==> src/rtl/config_loader.sv <==
// ---------------------------------------------------------------------------
// config_loader
//   Loads the kFPGA core configuration shift register from a word stream.
//   A start pulse clears the register (cfg_nreset low for CLEAR_CYCLES),
//   then each accepted word is serialised LSB first, one bit per clock,
//   until exactly CONFIG_WIDTH bits have been shifted. The fabric reset
//   (core_nreset) is released only once loading has completed.
//
//   Optional feature macro: CONFIG_LOADER_CRC_EN
//     When defined, a CRC-16-CCITT (poly 0x1021, init 0xFFFF, MSB-first)
//     runs over every shifted bit. One trailer word is then accepted; a
//     mismatch with trailer[15:0] sets the sticky crc_error flag and keeps
//     the fabric in reset. When undefined, crc_error is tied low.
//
// Ports
//   clock       in   system/config clock, rising edge
//   nreset      in   asynchronous active-low reset
//   start       in   begin a load (honoured in IDLE or DONE)
//   abort       in   cancel a load, return to IDLE
//   word_data   in   bitstream word, LSB shifted first
//   word_valid  in   word_data valid
//   word_ready  out  word accepted this cycle when word_valid is high
//   cfg_bit     out  serial data to config_in
//   cfg_enable  out  shift enable to the config register
//   cfg_nreset  out  active-low clear of the config register
//   core_nreset out  active-low fabric reset
//   busy        out  load in progress
//   done        out  configuration complete
//   crc_error   out  sticky CRC mismatch flag
// ---------------------------------------------------------------------------
module config_loader #(
  parameter int CONFIG_WIDTH = 1602,
  parameter int WORD_WIDTH   = 32,
  parameter int CLEAR_CYCLES = 2
) (
  input  logic                  clock,
  input  logic                  nreset,
  input  logic                  start,
  input  logic                  abort,
  input  logic [WORD_WIDTH-1:0] word_data,
  input  logic                  word_valid,
  output logic                  word_ready,
  output logic                  cfg_bit,
  output logic                  cfg_enable,
  output logic                  cfg_nreset,
  output logic                  core_nreset,
  output logic                  busy,
  output logic                  done,
  output logic                  crc_error
);

  localparam int BCW = $clog2(CONFIG_WIDTH + 1);
  localparam int WIW = $clog2(WORD_WIDTH + 1);
  localparam int CCW = $clog2(CLEAR_CYCLES + 1);

  typedef enum logic [2:0] {
    S_IDLE, S_CLEAR, S_LOAD, S_SHIFT, S_CHECK, S_DONE
  } state_t;

  state_t                state_q, state_d;
  logic [CCW-1:0]        clr_cnt_q, clr_cnt_d;
  logic [BCW-1:0]        bit_cnt_q, bit_cnt_d;
  logic [WIW-1:0]        word_idx_q, word_idx_d;
  logic [WORD_WIDTH-1:0] buf_q, buf_d;

  logic word_ready_q, word_ready_d;
  logic cfg_bit_q, cfg_bit_d;
  logic cfg_enable_q, cfg_enable_d;
  logic cfg_nreset_q, cfg_nreset_d;
  logic core_nreset_q, core_nreset_d;
  logic busy_q, busy_d;
  logic done_q, done_d;
  logic crc_error_d;

`ifdef CONFIG_LOADER_CRC_EN
  logic [15:0] crc_q, crc_d;
  logic        crc_error_q;
`endif

  // word_ready_q mirrors LOAD/CHECK, so this is the accepted-word strobe.
  logic handshake;
  assign handshake = word_valid && word_ready_q;

  always_comb begin
    state_d     = state_q;
    clr_cnt_d   = clr_cnt_q;
    bit_cnt_d   = bit_cnt_q;
    word_idx_d  = word_idx_q;
    buf_d       = buf_q;
`ifdef CONFIG_LOADER_CRC_EN
    crc_d       = crc_q;
    crc_error_d = crc_error_q;
`else
    crc_error_d = 1'b0;
`endif

    case (state_q)
      S_IDLE: begin
        // abort outranks start, even when idle
        if (!abort && start) state_d = S_CLEAR;
      end
      S_DONE: begin
        if (abort)      state_d = S_IDLE;
        else if (start) state_d = S_CLEAR;
      end
      S_CLEAR: begin
        if (abort) begin
          state_d = S_IDLE;
        end else if (clr_cnt_q == CCW'(CLEAR_CYCLES - 1)) begin
          state_d = S_LOAD;
        end else begin
          clr_cnt_d = clr_cnt_q + CCW'(1);
        end
      end
      S_LOAD: begin
        // abort drops a word offered in the same cycle
        if (abort) begin
          state_d = S_IDLE;
        end else if (handshake) begin
          buf_d      = word_data;
          word_idx_d = '0;
          state_d    = S_SHIFT;
        end
      end
      S_SHIFT: begin
        if (abort) begin
          state_d = S_IDLE;
        end else begin
          buf_d      = buf_q >> 1;
          bit_cnt_d  = bit_cnt_q + BCW'(1);
          word_idx_d = word_idx_q + WIW'(1);
`ifdef CONFIG_LOADER_CRC_EN
          // buf_q[0] is the bit on cfg_bit this cycle
          crc_d = {crc_q[14:0], 1'b0} ^ ((crc_q[15] ^ buf_q[0]) ? 16'h1021 : 16'h0000);
`endif
          // The config width limit wins over word exhaustion, so the
          // unused upper bits of the final word are never shifted.
          if (bit_cnt_q == BCW'(CONFIG_WIDTH - 1)) begin
`ifdef CONFIG_LOADER_CRC_EN
            state_d = S_CHECK;
`else
            state_d = S_DONE;
`endif
          end else if (word_idx_q == WIW'(WORD_WIDTH - 1)) begin
            state_d = S_LOAD;
          end
        end
      end
      S_CHECK: begin
        if (abort) begin
          state_d = S_IDLE;
        end else if (handshake) begin
`ifdef CONFIG_LOADER_CRC_EN
          crc_error_d = (word_data[15:0] != crc_q);
`endif
          state_d = S_DONE;
        end
      end
      default: state_d = S_IDLE;
    endcase

    // Entering CLEAR resets all per-load bookkeeping.
    if (state_d == S_CLEAR && state_q != S_CLEAR) begin
      clr_cnt_d   = '0;
      bit_cnt_d   = '0;
      buf_d       = '0;
`ifdef CONFIG_LOADER_CRC_EN
      crc_d       = 16'hFFFF;
`endif
      crc_error_d = 1'b0;
    end

    // Outputs are registered images of the next state, so each output
    // lines up with the state it describes.
    word_ready_d  = (state_d == S_LOAD) || (state_d == S_CHECK);
    cfg_enable_d  = (state_d == S_SHIFT);
    cfg_bit_d     = (state_d == S_SHIFT) ? buf_d[0] : 1'b0;
    cfg_nreset_d  = (state_d != S_CLEAR);
    busy_d        = (state_d == S_CLEAR) || (state_d == S_LOAD) ||
                    (state_d == S_SHIFT) || (state_d == S_CHECK);
    done_d        = (state_d == S_DONE);
    core_nreset_d = (state_d == S_DONE) && !crc_error_d;
  end

  always_ff @(posedge clock or negedge nreset) begin
    if (!nreset) begin
      state_q       <= S_IDLE;
      clr_cnt_q     <= '0;
      bit_cnt_q     <= '0;
      word_idx_q    <= '0;
      buf_q         <= '0;
      word_ready_q  <= 1'b0;
      cfg_bit_q     <= 1'b0;
      cfg_enable_q  <= 1'b0;
      cfg_nreset_q  <= 1'b0;
      core_nreset_q <= 1'b0;
      busy_q        <= 1'b0;
      done_q        <= 1'b0;
`ifdef CONFIG_LOADER_CRC_EN
      crc_q         <= 16'hFFFF;
      crc_error_q   <= 1'b0;
`endif
    end else begin
      state_q       <= state_d;
      clr_cnt_q     <= clr_cnt_d;
      bit_cnt_q     <= bit_cnt_d;
      word_idx_q    <= word_idx_d;
      buf_q         <= buf_d;
      word_ready_q  <= word_ready_d;
      cfg_bit_q     <= cfg_bit_d;
      cfg_enable_q  <= cfg_enable_d;
      cfg_nreset_q  <= cfg_nreset_d;
      core_nreset_q <= core_nreset_d;
      busy_q        <= busy_d;
      done_q        <= done_d;
`ifdef CONFIG_LOADER_CRC_EN
      crc_q         <= crc_d;
      crc_error_q   <= crc_error_d;
`endif
    end
  end

  assign word_ready  = word_ready_q;
  assign cfg_bit     = cfg_bit_q;
  assign cfg_enable  = cfg_enable_q;
  assign cfg_nreset  = cfg_nreset_q;
  assign core_nreset = core_nreset_q;
  assign busy        = busy_q;
  assign done        = done_q;
`ifdef CONFIG_LOADER_CRC_EN
  assign crc_error   = crc_error_q;
`else
  assign crc_error   = 1'b0;
`endif

endmodule

==> config.mk <==
export PLATFORM = asap7
export DESIGN_NAME = config_loader
export DESIGN_NICKNAME = d
export VERILOG_FILES = /design/src/rtl/config_loader.sv
export SDC_FILE = /design/constraint.sdc
export NUM_CORES = 1
export LEC_CHECK = 0
export ABC_AREA = 1
export BUFFER_PORTS_ARGS = -buffer_cell BUFx2_ASAP7_75t_R
export CAP_MARGIN = 30
export CELL_PAD_IN_SITES_DETAIL_PLACEMENT = 1
export CELL_PAD_IN_SITES_GLOBAL_PLACEMENT = 2
export CORE_ASPECT_RATIO = 0.8
export CORE_MARGIN = 3
export CORE_UTILIZATION = 43
export CORNER = WC
export CTS_CLUSTER_DIAMETER = 15
export DETAILED_ROUTE_END_ITERATION = 12
export GPL_TIMING_DRIVEN = 0
export PLACE_DENSITY = 0.85
export SYNTH_ARGS = -nofsm -noshare
export SYNTH_HDL_FRONTEND = slang
export SYNTH_SLANG_ARGS = --single-unit
==> constraint.sdc <==
# times in ps, capacitances in fF
create_clock -name clock -period 1150 [get_ports clock]
set_input_delay 57.5 -clock clock [delete_from_list [all_inputs] [get_ports clock]]
set_output_delay 57.5 -clock clock [all_outputs]
set_load 3 [all_outputs]
==> asap7_excerpts/config.mk <==
# Some lines of asap7/config.mk
# A value set with ?= is a default, which the design's own settings replace.
export DONT_USE_CELLS          = *x1p*_ASAP7* *xp*_ASAP7*
export DONT_USE_CELLS          += SDF* ICG*
export IO_PLACER_H             ?= M4
export IO_PLACER_V             ?= M5
export MIN_ROUTING_LAYER       ?= M2
export MIN_CLK_ROUTING_LAYER   ?= M4
export MAX_ROUTING_LAYER       ?= M7
==> asap7_excerpts/tech.lef <==
# Some lines of asap7/lef/asap7_tech_1x_201209.lef
LAYER M2
  TYPE ROUTING ;
  DIRECTION HORIZONTAL ;
  WIDTH 0.018 ;
  PITCH 0.045 0.036 ;
END M2
LAYER M3
  TYPE ROUTING ;
  DIRECTION VERTICAL ;
  PITCH 0.036 ;
  WIDTH 0.018 ;
END M3
LAYER M4
  TYPE ROUTING ;
  DIRECTION HORIZONTAL ;
  PITCH 0.048 ;
  WIDTH 0.024 ;
END M4
LAYER M5
  TYPE ROUTING ;
  DIRECTION VERTICAL ;
  PITCH 0.048 ;
  WIDTH 0.024 ;
END M5
LAYER M6
  TYPE ROUTING ;
  DIRECTION HORIZONTAL ;
  PITCH 0.064 ;
  WIDTH 0.032 ;
END M6
LAYER M7
  TYPE ROUTING ;
  DIRECTION VERTICAL ;
  PITCH 0.064 ;
  WIDTH 0.032 ;
  TYPE ROUTING ;
  DIRECTION VERTICAL ;
END M7
# Some lines of asap7/lef/asap7sc7p5t_28_R_1x_220121a.lef
SITE asap7sc7p5t
  CLASS CORE ;
  SIZE 0.054 BY 0.270 ;
END asap7sc7p5t
==> asap7_excerpts/setRC.tcl <==
# Some lines of asap7/setRC.tcl
# kohm/um and fF/um, for estimates until the routed wires are extracted.
set_layer_rc -layer M2 -resistance 4.62311E-02 -capacitance 1.84542E-01
set_layer_rc -layer M3 -resistance 3.63251E-02 -capacitance 1.53955E-01
set_layer_rc -layer M4 -resistance 2.03083E-02 -capacitance 1.89434E-01
set_layer_rc -layer M5 -resistance 1.93005E-02 -capacitance 1.71593E-01
set_layer_rc -layer M6 -resistance 1.18619E-02 -capacitance 1.76146E-01
set_layer_rc -layer M7 -resistance 1.25311E-02 -capacitance 1.47030E-01
set_wire_rc -signal -resistance 3.23151E-02 -capacitance 1.73323E-01
set_wire_rc -clock -resistance 5.13971E-02 -capacitance 1.44549E-01
==> asap7_excerpts/cells.lib <==
/* Excerpt of the cell library that the flow read, with its values unchanged. Cells: for some kinds
   of gate, the type with the most total area after synthesis of the first run. It also covers part
   of the worst setup path after synthesis of the first run. Delay tables are given for some arcs of
   that path. Of an arc's conditions, only those that set its delay on the path are kept. The other
   tables are samples, cut to their first index points. All files have the units and conditions of
   the first. Everything else is left out. */
/* asap7/lib/NLDM/asap7sc7p5t_AO_RVT_SS_nldm_211120.lib.gz */
library (asap7sc7p5t_AO_RVT_SS_nldm_211120) {
  delay_model : table_lookup;
  capacitive_load_unit (1,ff);
  leakage_power_unit : "1pW";
  time_unit : "1ps";
  voltage_unit : "1V";
  nom_temperature : 100;
  nom_voltage : 0.63;
  operating_conditions (PVT_0P63V_100C) {
    process : 1;
    temperature : 100;
    voltage : 0.63;
  }
  lu_table_template (delay_template_7x7_x1) {
    variable_1 : input_net_transition;
    variable_2 : total_output_net_capacitance;
  }
  cell (AO21x1_ASAP7_75t_R) {
    area : 0.08748;
    pin (Y) {
      direction : output;
      function : "(A1 * A2) + (B)";
      max_capacitance : 46.08;
      timing () {
        related_pin : "B";
        timing_sense : positive_unate;
        timing_type : combinational;
        when : "(!A1 * A2)";
        cell_rise (delay_template_7x7_x1) {
          index_1 ("5, 10, 20, 40, 80, 160, 320");
          index_2 ("0.72, 1.44, 2.88, 5.76, 11.52, 23.04, 46.08");
          values ( \
            "19.6543, 24.6058, 34.0038, 52.509, 89.3497, 162.938, 310.063", \
            "21.4816, 26.4092, 35.837, 54.3619, 91.2158, 164.803, 311.894", \
            "25.0036, 29.9268, 39.3891, 57.9067, 94.7838, 168.369, 315.478", \
            "30.6768, 35.6699, 45.143, 63.7159, 100.612, 174.238, 321.329", \
            "38.6171, 43.681, 53.1996, 71.8767, 108.809, 182.415, 329.525", \
            "49.503, 54.7643, 64.3441, 82.9674, 120.145, 193.583, 340.705", \
            "64.017, 69.8778, 79.7196, 98.3889, 135.352, 209.259, 356.42" \
          );
        }
      }
    }
    pin (A1) {
      direction : input;
      capacitance : 0.514506;
      rise_capacitance : 0.514506;
      fall_capacitance : 0.50706;
    }
    pin (A2) {
      direction : input;
      capacitance : 0.528252;
      rise_capacitance : 0.528014;
      fall_capacitance : 0.528252;
    }
    pin (B) {
      direction : input;
      capacitance : 0.529141;
      rise_capacitance : 0.525341;
      fall_capacitance : 0.529141;
    }
  }
}
/* asap7/lib/NLDM/asap7sc7p5t_OA_RVT_SS_nldm_211120.lib.gz */
library (asap7sc7p5t_OA_RVT_SS_nldm_211120) {
  lu_table_template (delay_template_7x7_x1) {
    variable_1 : input_net_transition;
    variable_2 : total_output_net_capacitance;
  }
  cell (OAI21x1_ASAP7_75t_R) {
    area : 0.11664;
    leakage_power () {
      value : 1909.21;
    }
    pin (Y) {
      direction : output;
      function : "(!A1 * !A2) + (!B)";
      max_capacitance : 46.08;
      timing () {
        related_pin : "A2";
        timing_sense : negative_unate;
        timing_type : combinational;
        cell_fall (delay_template_7x7_x1) {
          index_1 ("5, 10, 20, 40, 80, 160, 320");
          index_2 ("0.72, 1.44, 2.88, 5.76, 11.52, 23.04, 46.08");
          values ( \
            "10.9472, 14.1369, 20.4552, 33.0275, 58.1278, 108.28, 208.552", \
            "12.3579, 15.5577, 21.8697, 34.47, 59.5622, 109.704, 209.95", \
            "14.9205, 18.25, 24.5321, 37.1609, 62.2959, 112.46, 212.663", \
            "18.8855, 22.7291, 29.7873, 42.5537, 67.5374, 117.713, 217.985", \
            "24.6344, 29.6402, 38.1555, 52.697, 78.3975, 128.618, 228.891", \
            "32.2809, 39.1273, 50.472, 68.7485, 98.4103, 150.549, 250.888", \
            "42.4295, 51.7722, 67.3985, 91.4847, 128.525, 189.659, 293.727" \
          );
        }
      }
    }
    pin (A1) {
      direction : input;
      capacitance : 1.02824;
      rise_capacitance : 1.02824;
      fall_capacitance : 1.01848;
    }
    pin (A2) {
      direction : input;
      capacitance : 0.874367;
      rise_capacitance : 0.874367;
      fall_capacitance : 0.872499;
    }
    pin (B) {
      direction : input;
      capacitance : 1.16756;
      rise_capacitance : 1.16664;
      fall_capacitance : 1.16756;
    }
  }
}
/* asap7/lib/NLDM/asap7sc7p5t_SEQ_RVT_SS_nldm_220123.lib */
library (asap7sc7p5t_SEQ_RVT_SS_nldm_220123) {
  lu_table_template (delay_template_7x7) {
    variable_1 : input_net_transition;
    variable_2 : total_output_net_capacitance;
  }
  power_lut_template (passive_power_template_7x1) {
    variable_1 : input_transition_time;
  }
  cell (DFFASRHQNx1_ASAP7_75t_R) {
    area : 0.37908;
    leakage_power () {
      value : 4004.39;
    }
    pin (QN) {
      direction : output;
      function : "IQN";
      max_capacitance : 46.08;
      timing () {
        related_pin : "CLK";
        timing_sense : non_unate;
        timing_type : rising_edge;
        cell_fall (delay_template_7x7) {
          index_1 ("5, 10, 20, 40, 80, 160, 320");
          index_2 ("0.72, 1.44, 2.88, 5.76, 11.52, 23.04, 46.08");
          values ( \
            "80.3453, 89.6984, 103.894, 124.444, 157.11, 215.258, 327.35", \
            "82.1774, 91.5516, 105.75, 126.286, 158.988, 217.08, 329.112", \
            "85.879, 95.2297, 109.433, 129.978, 162.66, 220.817, 332.963", \
            "92.7843, 102.134, 116.347, 136.878, 169.595, 227.733, 339.94", \
            "103.8, 113.186, 127.4, 147.952, 180.674, 238.76, 350.848", \
            "119.48, 128.851, 143.06, 163.615, 196.357, 254.443, 366.515", \
            "141.763, 151.05, 165.217, 185.76, 218.484, 276.574, 388.898" \
          );
        }
      }
    }
    pin (CLK) {
      direction : input;
      capacitance : 0.433982;
      rise_capacitance : 0.433982;
      fall_capacitance : 0.433396;
      internal_power () {
        when : "(!D * !RESETN * !SETN * !QN)";
        rise_power (passive_power_template_7x1) {
          index_1 ("5, 10");
          values ( \
            "0.212268, 0.210696" \
          );
        }
      }
    }
    pin (D) {
      direction : input;
      capacitance : 0.527811;
      rise_capacitance : 0.527811;
      fall_capacitance : 0.521693;
    }
    pin (RESETN) {
      direction : input;
      capacitance : 0.704025;
      rise_capacitance : 0.704025;
      fall_capacitance : 0.701066;
    }
    pin (SETN) {
      direction : input;
      capacitance : 1.02641;
      rise_capacitance : 1.02641;
      fall_capacitance : 1.0259;
    }
    ff (IQN,IQNN) {
      clear : "!SETN";
      clocked_on : "CLK";
      next_state : "!D";
      preset : "!RESETN";
    }
  }
}
/* asap7/lib/NLDM/asap7sc7p5t_SIMPLE_RVT_SS_nldm_211120.lib.gz */
library (asap7sc7p5t_SIMPLE_RVT_SS_nldm_211120) {
  cell (NAND2x1_ASAP7_75t_R) {
    area : 0.08748;
    leakage_power () {
      value : 1019.9;
    }
    pin (Y) {
      direction : output;
      function : "(!A) + (!B)";
      max_capacitance : 46.08;
    }
    pin (A) {
      direction : input;
      capacitance : 0.924899;
      rise_capacitance : 0.924899;
      fall_capacitance : 0.89242;
    }
    pin (B) {
      direction : input;
      capacitance : 0.924444;
      rise_capacitance : 0.924352;
      fall_capacitance : 0.924444;
    }
  }
}
# [Use of the excerpt's cells after synthesis of the first run]
[synth_cell_usage] lib_cell="DFFASRHQNx1" n=60 total_area_um2=22.745
[synth_cell_usage] lib_cell="NAND2x1" n=50 total_area_um2=4.374
[synth_cell_usage] lib_cell="OAI21x1" n=35 total_area_um2=4.082
[synth_cell_usage] lib_cell="AO21x1" n=6 total_area_um2=0.525
[synth_cell_usage] lib_cell="types not in the excerpt (29)" n=216 total_area_um2=20.106
[synth_cell_usage] lib_cell="all cells" n=367 total_area_um2=51.832

# [Slew, load and delay along the worst setup path after synthesis of the first run]
# Ideal clock, no wire load.
[synth_path_start] path_type="register to register" launch_clock_arrival_ps=0.0
[synth_path_arcs] lib_cell="DFFASRHQNx1" arc="CLK -> QN" edge_in_out="rise -> fall" in_slew_ps=0.0 load_cap_fF=4.63 arc_delay_ps=114.6 t_out_ps=114.6
[synth_path_arcs] lib_cell="INVx1" arc="A -> Y" edge_in_out="fall -> rise" in_slew_ps=76.5 load_cap_fF=2.47 arc_delay_ps=44.9 t_out_ps=159.5
[synth_path_arcs] lib_cell="AND3x2" arc="A -> Y" edge_in_out="rise -> rise" in_slew_ps=54.3 load_cap_fF=4.19 arc_delay_ps=65.3 t_out_ps=224.7
[synth_path_arcs] lib_cell="AO21x1" arc="A1 -> Y" edge_in_out="rise -> rise" in_slew_ps=42.8 load_cap_fF=0.53 arc_delay_ps=31.6 t_out_ps=256.3
[synth_path_arcs] lib_cell="AO21x1" arc="B -> Y" edge_in_out="rise -> rise" in_slew_ps=15.5 load_cap_fF=1.99 arc_delay_ps=32.0 t_out_ps=288.3
[synth_path_arcs] lib_cell="INVx1" arc="A -> Y" edge_in_out="rise -> fall" in_slew_ps=34.9 load_cap_fF=2.85 arc_delay_ps=29.8 t_out_ps=318.1
[synth_path_arcs] lib_cell="NAND3x2" arc="B -> Y" edge_in_out="fall -> rise" in_slew_ps=35.0 load_cap_fF=4.89 arc_delay_ps=40.2 t_out_ps=358.3
[synth_path_arcs] lib_cell="OAI21x1" arc="A2 -> Y" edge_in_out="rise -> fall" in_slew_ps=57.2 load_cap_fF=4.23 arc_delay_ps=39.7 t_out_ps=398.0
[synth_path_arcs] lib_cell="BUFx6f" arc="A -> Y" edge_in_out="fall -> fall" in_slew_ps=57.3 load_cap_fF=8.72 arc_delay_ps=46.5 t_out_ps=444.5
[synth_path_arcs] lib_cell="OAI21x1" arc="A2 -> Y" edge_in_out="fall -> rise" in_slew_ps=23.3 load_cap_fF=0.53 arc_delay_ps=18.3 t_out_ps=462.9
[synth_capture] arrival_ps=462.9 required_ps=1111.5 setup_slack_ps=648.7

==> run metrics, run 1 <==
outcome=finished clean; post-route ant nets=0; area of the die=289.1 sq um; first-pass GRT wire length=1748 um; Setup WS post-layout=592.5 ps; die span in y=15.82 um; dpl cell area=60.19 sq um; hold_buf cts=2; CP arrival=615 ps; total global-route track usage=4.699%; most frequent cells in the layout=INVx1 (67), BUFx2 (64), DFFASRHQNx1 (60), TIEHIx1 (60), NAND2x1 (50); Root Driver=BUFx4; Final Wtd Congestion=0.5156; final cell count without fillers=559; Final Util=53.97%; combinational fraction of design power=34.9%; Worst Skew=6.202 ps; post-synthesis cell type count=33; CP required=1207 ps; router iterations before antenna repair=4; drt wl/cell=1.959 um; ys flop type=DFFASRHQNx1; clock-pin slew of the registers on the worst-case setup and hold paths=32 ps; switching power=0.04686 mW; Nets=521; Die X=18.27 um; DRC viols=0; placed insts=541; num rows=35; CTS Buf Count=9; via density per instance=6.233; commonest non-fill, non-tap cell in the layout=INVx1; sequential share of the synthesized area=43.88%; core area=115.3 sq um; share of layout cells above drive strength 1=29.04%; RSZ-0062 raised after global routing=no; gr ovfl total=0; area occupied by multi-input gates=23.75 sq um; largest net degree at the start of global routing=30; CTS tree=built; number of global-route vias before repair=3400; Skew-Pair Late Insertion Delay=90 ps; Tmin final=557.5 ps; part of the power in registers=31.1%; worst hold-check path type=input pin to flip-flop; Hold Vio Cnt, Final=0; postcts setup bufs=0; flip-flop and latch area=22.74 sq um; worst reg-to-reg path cell count=9; hold path depth=4; design area=62.24 sq um; Gate Count Post-Synth=367; CTS Sinks=60; final slew viol count=0; post-CTS resize count=0; Clk network pwr share=34.0%; htree depth=3; Power Internal=0.07116 mW; DP HPWL=838.1 um; async set-reset flop share out of synthesis=100.0%; initial core utilization=44.94%; fin crit share=48.48%; Area Overhead vs Synth=20.08%; PortBufs=43; Synth Cell Area=51.83 sq um; synth warn=1; I/O Pins=45; Starting DRT DRC Count=92; Hold WS=9.767 ps; Bufs on Longest Clock Path=2; Slew @ Worst Pin=97.64 ps; via count=3484; Crit. End Element=flip-flop; PwrDens=1907 nW/um^2; Sw Ratio=39.47%; Total Neg Setup Slack=0 ps; Filler cells=798; WS Path Type=flip-flop to flip-flop; Max IR drop VDD=606.6 uV; Worst setup SP type=flip-flop; Max FO, Critical Path=10; Peak Freq=1794 MHz; worst slack, placed=599.3 ps; leakage power=698.1 nW; FF+latch count, synth=60; syn_area_per_cell=0.1412 sq um; Pwr Total=0.1187 mW; slew margin rel.=69.49%; Antenna Cells=0; max-cap violation count=0; Final setup viols=0; overall routed net length=1095 um
power groups by stage:
stage | clock network, mW | logic (mW) | registers (mW)
finish | 0.0404 | 0.0414 | 0.0369
detailed placement | 0 | 0.0414 | 0.0378
CTS | 0.0415 | 0.0416 | 0.0369
global route | 0.0432 | 0.0436 | 0.0372
floorplan | 0 | 0.0332 | 0.0374
global placement | 0 | 0.0405 | 0.0377
path summary, 6_finish.rpt:
check / start / endpoint / slack [ps]
min reg2reg: buf_q[6] / buf_q[6] / 81
max: state_q[0] / buf_q[8] / 592
max reg2reg: state_q[0] / buf_q[8] / 592
max in group asynchronous: nreset / bit_cnt_q[4] / 1085
min: word_data[31] / buf_q[31] / 10
min in group asynchronous: nreset / busy / 12
cell families after synthesis:
kind of cell | synth area share (%)
other | 0.1688
AO/OA/AOI/OAI | 19.27
buffers and inverters | 10.13
XOR/XNOR | 2.475
flip-flops | 43.88
AND/OR/NAND/NOR | 24.08
registers in the layout, summed over array words and instances (netlist names):
signal	cells
cfg_enable	1
cfg_nreset	1
cfg_bit	1
word_ready	1
busy	1
buf_q	32
clr_cnt_q	2
word_idx_q	6
state_q	3
done	1
bit_cnt_q	11
critical path, cell delays in order (launching register included):
cell and delay (ps):
DFFASRHQNx1 129, INVx1 55, AND3x2 72, AO21x1 34
AO21x1 35, INVx1 33, NAND3x2 44, OAI21x1 45
BUFx6f 50, OAI21x1 21
metal layers:
metal  global-route usage (%)  routed length (um)  share of wire [%]
M7                          0                   0                  0
M6                          0                   0                  0
M5                      1.852                  52                4.7
M4                      2.057                  88                8.0
M3                      8.507                 501                 46
M2                      10.60                 452                 41
area by class of cell:
type	count	share of cell area, %
plain buffers	23	3.162
clock buffers	14	2.811
clock inverters	2	0.2577
inverters	72	5.271
multi-input cells	210	38.16
flip-flops and latches	60	36.54
well taps	70	3.279
tie cells	61	4.287
repair buffers	47	6.231
cell usage after synthesis (4+ instances only):
master | count | share of area (%)
INVx1 | 67 | 5.7
DFFASRHQNx1 | 60 | 44
NAND2x1 | 50 | 8.4
OAI21x1 | 35 | 7.9
AO32x1 | 33 | 7.4
BUFx2 | 19 | 2.7
NOR2x1 | 14 | 2.4
NOR2x2 | 13 | 3.7
AND2x2 | 10 | 1.7
AND3x1 | 7 | 1.2
XOR2x2 | 7 | 2.2
AO21x1 | 6 | 1.0
OA21x2 | 5 | 0.98
AOI21x1 | 4 | 0.90
BUFx6f | 4 | 1.1
Note: power is estimated with default switching activity, not from simulation.
==> inputs of run 2 (changes only) <==
==> config.mk (replaced) <==
export PLATFORM = asap7
export DESIGN_NAME = config_loader
export DESIGN_NICKNAME = d
export VERILOG_FILES = /design/src/rtl/config_loader.sv
export SDC_FILE = /design/constraint.sdc
export NUM_CORES = 1
export LEC_CHECK = 0
export ABC_AREA = 0
export BUFFER_PORTS_ARGS = -buffer_cell BUFx2_ASAP7_75t_R
export CAP_MARGIN = 30
export CELL_PAD_IN_SITES_DETAIL_PLACEMENT = 1
export CELL_PAD_IN_SITES_GLOBAL_PLACEMENT = 2
export CORE_ASPECT_RATIO = 0.8
export CORE_MARGIN = 3
export CORE_UTILIZATION = 40
export CORNER = WC
export CTS_CLUSTER_DIAMETER = 15
export DETAILED_ROUTE_END_ITERATION = 12
export GPL_TIMING_DRIVEN = 0
export PLACE_DENSITY = 0.79
export SYNTH_ARGS = -nofsm -noshare
export SYNTH_HDL_FRONTEND = slang
export SYNTH_SLANG_ARGS = --single-unit
==> constraint.sdc (replaced) <==
# times in ps, capacitances in fF
create_clock -name clock -period 560 [get_ports clock]
set_input_delay 28 -clock clock [delete_from_list [all_inputs] [get_ports clock]]
set_output_delay 28 -clock clock [all_outputs]
set_load 3 [all_outputs]
==> run metrics, run 2 <==
Worst setup SP type=flip-flop (unchanged); post-synthesis adder-cell area fraction=0% (unchanged); largest family of logic cells by synthesized area=compound AO/OA/AOI/OAI gates (was simple AND/OR/NAND/NOR gates); syn_area_per_cell=0.1521 sq um (was 0.1412 sq um); launching point of the worst reg2reg path=state_q[0] (unchanged); final slew viol count=0 (unchanged); Starting DRT DRC Count=130 (was 92); Bufs on Longest Clock Path=2 (unchanged); M4 Wirelength=48 um (was 88 um); Gate Count Post-Synth=313 (was 367); Total Neg Setup Slack=0 ps (unchanged); Top delay family on crit path=buffers and inverters (unchanged); DR WL M3=522 um (was 501 um); Worst Skew=6.012 ps (was 6.202 ps); sequential share of the synthesized area=47.78% (was 43.88%); share of layout cells above drive strength 1=37.55% (was 29.04%); FF+latch count, synth=60 (unchanged); Yosys top cell area share=47.78% (was 43.88%); Compound-Gate Fraction of Synth Area=27.69% (was 19.27%); Tmin final=529.3 ps (was 557.5 ps); WS Path Type=flip-flop to flip-flop (unchanged); leakage power=629.9 nW (was 698.1 nW); max FFs per register=32 (unchanged); Slew @ Worst Pin=106.8 ps (was 97.64 ps); flip-flop and latch area=22.74 sq um (unchanged); commonest non-fill, non-tap cell in the layout=BUFx2 (was INVx1); Top Registers=buf_q x32, bit_cnt_q x11, word_idx_q x6 (unchanged); Final setup viols=0 (unchanged); Skew-Pair Late Insertion Delay=89 ps (was 90 ps); async set-reset flop share out of synthesis=100.0% (unchanged); largest register by flop count=buf_q (unchanged); XOR/XNOR Fraction of Synth Area=1.041% (was 2.475%); max-cap violation count=0 (unchanged); CP arrival=610 ps (was 615 ps); fin crit share=94.52% (was 48.48%); postcts setup bufs=0 (unchanged); post-route ant nets=0 (unchanged); CTS Sinks=60 (unchanged); Root Driver=BUFx4 (unchanged); number of global-route vias before repair=3524 (was 3400); initial core utilization=41.46% (was 44.94%); worst slack, placed=8.923 ps (was 599.3 ps); worst reg-to-reg path cell count=8 (was 9); Antenna Cells=0 (unchanged); Die X=18.20 um (was 18.27 um); num rows=35 (unchanged); Peak Freq=1889 MHz (was 1794 MHz); CTS tree=built (unchanged); Worst path max stage delay=134 ps (was 129 ps); drt wl/cell=1.954 um (was 1.959 um); via count=3624 (was 3484); final cell count without fillers=568 (was 559); worst hold endpoint=buf_q[3] (was buf_q[31]); total global-route track usage=4.801% (was 4.699%); CP required=640 ps (was 1207 ps); post-synthesis cell type count=36 (was 33); hold path start=word_data[3] (was word_data[31]); Filler cells=832 (was 798); synth warn=1 (unchanged); Crit. End Element=flip-flop (unchanged); cell taking the most area after synthesis=DFFASRHQNx1 (unchanged); CP max stage cell=DFFASRHQNx1 (unchanged); Max FO, Critical Path=10 (unchanged); gr ovfl total=0 (unchanged); Register-to-Register Setup Slack=31 ps (was 592 ps); CTS Buf Count=9 (unchanged); slew margin rel.=66.64% (was 69.49%); worst hold-check path type=input pin to flip-flop (unchanged); worst path buffer plus inverter count=3 (unchanged); die span in y=15.76 um (was 15.82 um); Hold Vio Cnt, Final=0 (unchanged); critical path cell sequence=INVx2 > AND3x1 > BUFx3 > AO221x1 > OAI21x1 > NAND2x1 > BUFx2 > OAI22x1 (was INVx1 > AND3x2 > AO21x1 > AO21x1 > INVx1 > NAND3x2 > OAI21x1 > BUFx6f > OAI21x1); first-pass GRT wire length=1759 um (was 1748 um); via density per instance=6.380 (was 6.233); DP HPWL=768.8 um (was 838.1 um); outcome=finished clean (unchanged); DRT M2 WL=461 um (was 452 um); most frequent cells in the layout=BUFx2 (130), DFFASRHQNx1 (60), TIEHIx1 (60), INVx1 (50), OAI22x1 (31) (was INVx1 (67), BUFx2 (64), DFFASRHQNx1 (60), TIEHIx1 (60), NAND2x1 (50)); ys flop type=DFFASRHQNx1 (unchanged); RSZ-0062 raised after global routing=no (unchanged); DRC viols=0 (unchanged); Final Wtd Congestion=0.5226 (was 0.5156); R2R Path End=buf_q[26] (was buf_q[8]); Nets=531 (was 521); htree depth=3 (unchanged); Max IR drop VDD=940.0 uV (was 606.6 uV); Area Overhead vs Synth=31.18% (was 20.08%); PwrDens=3512 nW/um^2 (was 1907 nW/um^2); placed insts=486 (was 541); Pwr Total=0.2193 mW (was 0.1187 mW); area of the die=286.7 sq um (was 289.1 sq um); I/O Pins=45 (unchanged); clock-pin slew of the registers on the worst-case setup and hold paths=30 ps (was 32 ps); overall routed net length=1110 um (was 1095 um); most frequent cell after synthesis=DFFASRHQNx1 (was INVx1); hold path depth=5 (was 4); Synth Cell Area=47.60 sq um (was 51.83 sq um); router iterations before antenna repair=4 (unchanged); Setup WS post-layout=30.69 ps (was 592.5 ps); Post-synth top cells=DFFASRHQNx1 (60), INVx1 (51), OAI22x1 (31) (was INVx1 (67), DFFASRHQNx1 (60), NAND2x1 (50)); Area contributors post-synth=DFFASRHQNx1 (48%), OAI22x1 (9.5%), AOI22x1 (9.2%) (was DFFASRHQNx1 (44%), NAND2x1 (8.4%), OAI21x1 (7.9%)); area occupied by multi-input gates=20.56 sq um (was 23.75 sq um); core area=114.8 sq um (was 115.3 sq um); simple-gate share of the synthesized area=14.46% (was 24.08%); largest net degree at the start of global routing=30 (unchanged); PortBufs=42 (was 43)
run 2: changes by cell type in the layout (fill, tap and decap cells not counted), sizes merged, moves of 26 or more:
| cell | delta |
|---|---|
| AOI22 | +30 |
| AO32 | -31 |
| NAND2 | -40 |
| OAI21 | -26 |
| OAI22 | +31 |
| BUF | +65 |
run 2: worst register-to-register path: cells and delay by family (launching register included):
family	cells	stage delay [ps]
buf+inv	3	171
compound gates	3	128
flops	1	134
simple gates	2	87
run 2: cells by family (layout without fill, tap and decap cells):
| kind of cell | count (synthesis) | in the layout |
|---|---|---|
| flip-flops | 60 | 60 |
| AO/OA/AOI/OAI | 98 | 98 |
| buffers and inverters | 76 | 202 |
| other | 2 | 61 |
| AND/OR/NAND/NOR | 74 | 74 |
| XOR/XNOR | 3 | 3 |
run 2: final cells by class:
cell class,count,share of cell area (%)
Clock buffer,14,2.545
Timing Repair Buffer,111,13.68
Buffer,24,3.082
Tap cell,70,3.269
Multi-Input combinational cell,175,32.92
Tie cell,61,4.273
Sequential cell,60,36.42
Inverter,52,3.689
Clock inverter,1,0.1167
run 2: how the worst max path moves through the flow:
stage	endpoint	cells past startpoint	start	slack (ps)
5_1_grt	buf_q[6]	8	state_q[0]	8
4_1_cts	buf_q[26]	8	state_q[0]	4
6_report	buf_q[26]	8	state_q[0]	31
2_1_floorplan	bit_cnt_q[10]	7	state_q[1]	59
3_5_place_dp	buf_q[4]	8	state_q[0]	9
3_3_place_gp	buf_q[7]	8	state_q[0]	10
run 2: report_power, final:
part	total, mW	leakage (nW)	switching (mW)	internal, mW
Sequential	0.0784	113	0.00818	0.0702
Combinational	0.0667	490	0.0375	0.0287
Clock	0.0742	27.7	0.0343	0.0398
run 2: layer usage:
metal	part of all wire, %	up-vias	track usage, %
M4	4.3	44	1.336
M6	0	0	0
M5	7.0	0	2.577
M2	42	2062	10.67
M3	47	130	8.932
M1	-	1388	-
M7	0	-	0
run 2: per-stage QoR:
stage | hold slack (ps) | utilization, % | area, sq um
2_1_floorplan | -0.2478 | - | 50.18
3_3_place_gp | 66.53 | 48.15 | 55.29
3_5_place_dp | 35.50 | 48.67 | 55.89
4_1_cts | 1.785 | 54.25 | 62.29
5_1_grt | 16.63 | 54.39 | 62.45
6_report | 21.42 | 54.39 | 62.45
run 2: what timing repair did:
| item | in CTS | in global routing |
|---|---|---|
| endpoints found under the hold margin | 92 | 2 |
| gates resized for setup | 0 | 1 |
| endpoints found under the setup margin | 0 | 32 |
| hold buffers | 65 | 2 |
==> inputs of run 3 (changes only) <==
--- a/config.mk
+++ b/config.mk
@@ -12,12 +12,12 @@
 export CELL_PAD_IN_SITES_GLOBAL_PLACEMENT = 2
 export CORE_ASPECT_RATIO = 0.8
 export CORE_MARGIN = 3
-export CORE_UTILIZATION = 40
+export CORE_UTILIZATION = 36
 export CORNER = WC
 export CTS_CLUSTER_DIAMETER = 15
 export DETAILED_ROUTE_END_ITERATION = 12
 export GPL_TIMING_DRIVEN = 0
-export PLACE_DENSITY = 0.79
+export PLACE_DENSITY = 0.75
 export SYNTH_ARGS = -nofsm -noshare
 export SYNTH_HDL_FRONTEND = slang
 export SYNTH_SLANG_ARGS = --single-unit
==> constraint.sdc (replaced) <==
# times in ps, capacitances in fF
create_clock -name clock -period 460 [get_ports clock]
set_input_delay 23 -clock clock [delete_from_list [all_inputs] [get_ports clock]]
set_output_delay 23 -clock clock [all_outputs]
set_load 0.5 [all_outputs]
==> run metrics, run 3 (synthesized netlist as in run 2, its figures left out) <==
Clk network pwr share=32.9% (was 33.8%); Filler cells=886 (was 832); Area Overhead vs Synth=35.16% (was 31.18%); largest net degree at the start of global routing=27 (was 30); Setup WS post-layout=-12.80 ps (was 30.69 ps); Final Util=50.32% (was 54.39%); share of layout cells above drive strength 1=40.04% (was 37.55%); most frequent cells in the layout=BUFx2 (131), DFFASRHQNx1 (60), TIEHIx1 (60), INVx1 (49), OAI22x1 (31) (was BUFx2 (130), DFFASRHQNx1 (60), TIEHIx1 (60), INVx1 (50), OAI22x1 (31)); placed insts=490 (was 486); Worst setup SP type=flip-flop (unchanged); Top Registers=buf_q x32, bit_cnt_q x11, word_idx_q x6 (unchanged); Power Internal=0.1747 mW (was 0.1387 mW); CTS Sinks=60 (unchanged); Skew-Pair Late Insertion Delay=91 ps (was 89 ps); num rows=37 (was 35); Max FO, Critical Path=4 (was 10); die span in y=16.29 um (was 15.76 um); uppermost layer routed=M5 (unchanged); Root Driver=BUFx4 (unchanged); max FFs per register=32 (unchanged); via count=3634 (was 3624); switching power=0.09578 mW (was 0.08000 mW); outcome=finished with violations (was finished clean); max-cap violation count=0 (unchanged); Bufs on Longest Clock Path=2 (unchanged); total global-route track usage=4.514% (was 4.801%); RSZ-0062 raised after global routing=yes (was no); Die X=18.86 um (was 18.20 um); Antenna Cells=0 (unchanged); final cell count without fillers=586 (was 568); Tmin final=472.8 ps (was 529.3 ps); Worst Skew=6.895 ps (was 6.012 ps); CP arrival=539 ps (was 610 ps); router iterations before antenna repair=3 (was 4); fin crit share=102.8% (was 94.52%); combinational fraction of design power=32.5% (was 30.4%); Crit. End Element=flip-flop (unchanged); dpl cell area=56.06 sq um (was 55.89 sq um); part of the power in registers=34.7% (was 35.8%); WS Path Type=flip-flop to flip-flop (unchanged); drt wl/cell=1.865 um (was 1.954 um); CP required=526 ps (was 640 ps); via density per instance=6.201 (was 6.380); slew margin rel.=67.94% (was 66.64%); Final setup viols=38 (was 0); overall routed net length=1093 um (was 1110 um); hold path depth=5 (unchanged); first-pass GRT wire length=1800 um (was 1759 um); Slew @ Worst Pin=102.6 ps (was 106.8 ps); Starting DRT DRC Count=64 (was 130); leakage power=684.6 nW (was 629.9 nW); DP HPWL=769.4 um (was 768.8 um); commonest non-fill, non-tap cell in the layout=BUFx2 (unchanged); CTS Buf Count=9 (unchanged); area of the die=307.1 sq um (was 286.7 sq um); Peak Freq=2115 MHz (was 1889 MHz); largest register by flop count=buf_q (unchanged); htree depth=3 (unchanged); PortBufs=42 (unchanged); Hold Vio Cnt, Final=0 (unchanged); DRT M2 WL=464 um (was 461 um); I/O Pins=45 (unchanged); Sw Ratio=35.32% (was 36.48%); DR WL M3=493 um (was 522 um); Nets=546 (was 531); worst reg-to-reg path cell count=6 (was 8); M4 Wirelength=68 um (was 48 um); core area=127.9 sq um (was 114.8 sq um); final slew viol count=0 (unchanged); Hold WS=13.17 ps (was 21.42 ps); CTS tree=built (unchanged); design area=64.34 sq um (was 62.45 sq um); Max IR drop VDD=1217 uV (was 940.0 uV); Final Wtd Congestion=0.5282 (was 0.5226); clock-pin slew of the registers on the worst-case setup and hold paths=31 ps (was 30 ps); worst hold-check path type=input pin to flip-flop (unchanged); violated checks=negative setup slack; post-route ant nets=0 (unchanged); DRC viols=0 (unchanged); initial core utilization=37.23% (was 41.46%); worst slack, placed=-82.52 ps (was 8.923 ps); PwrDens=4215 nW/um^2 (was 3512 nW/um^2); number of global-route vias before repair=3535 (was 3524); gr ovfl total=0 (unchanged)
run 3: final timing paths:
| path | to | from | slack (ps) |
|---|---|---|---|
| worst min register to register | buf_q[6] | buf_q[6] | 80 |
| min in group asynchronous | buf_q[14] | nreset | 23 |
| worst min-delay path | buf_q[11] | word_data[11] | 13 |
| worst max-delay path | bit_cnt_q[10] | state_q[1] | -13 |
| worst max register to register | bit_cnt_q[10] | state_q[1] | -13 |
| max in group asynchronous | state_q[0] | nreset | 334 |
run 3: power groups by stage:
stage	Sequential [mW]	Clock, mW	Combinational [mW]
after detailed placement	0.0970	0	0.0721
after CTS	0.0941	0.0917	0.0873
after global placement	0.0971	0	0.0702
after floorplan	0.0959	0	0.0545
after global routing	0.0948	0.0957	0.0936
final	0.0940	0.0892	0.0880
run 3: final cells by class:
class                   instances  area (sq um)  share of cell area (%)
clock inverters                 1       0.07290                  0.1133
well taps                      74         2.158                   3.354
clock buffers                  13         1.545                   2.402
tie cells                      61         2.668                   4.147
multi-input cells             175         20.69                   32.15
inverters                      52         2.333                   3.626
repair buffers                127         9.929                   15.43
plain buffers                  23         2.202                   3.422
flip-flops and latches         60         22.74                   35.35
run 3: stage by stage:
step                      setup TNS [ps]  power [mW]
after global routing              -722.4      0.2842
final                             -198.5      0.2712
after CTS                         -128.2      0.2731
after detailed placement           -3182      0.1692
after floorplan                   -603.8      0.1505
after global placement             -3440      0.1673
run 3: worst max-delay path, cell delays in order, from the launching register on:
cell,delay [ps]
DFFASRHQNx1,95
BUFx6f,37
OR4x1,64
OR5x2,96
OR4x1,84
OAI21x1,28
AND3x2,44
run 3: per-layer routing:
layer | up-vias | global-route usage, %
M1 | 1417 | -
M2 | 2043 | 10.22
M3 | 135 | 7.977
M4 | 39 | 1.950
M5 | 0 | 2.016
M6 | 0 | 0
M7 | - | 0
run 3: timing repair:
item | 4_1_cts | 5_1_grt
hold buffers | 67 | 0
resized for setup | 21 | 11
setup buffers | 8 | 8
endpoints found under the setup margin | 50 | 45
hold endpoints to repair | 92 | 0
pin swaps | 10 | 21
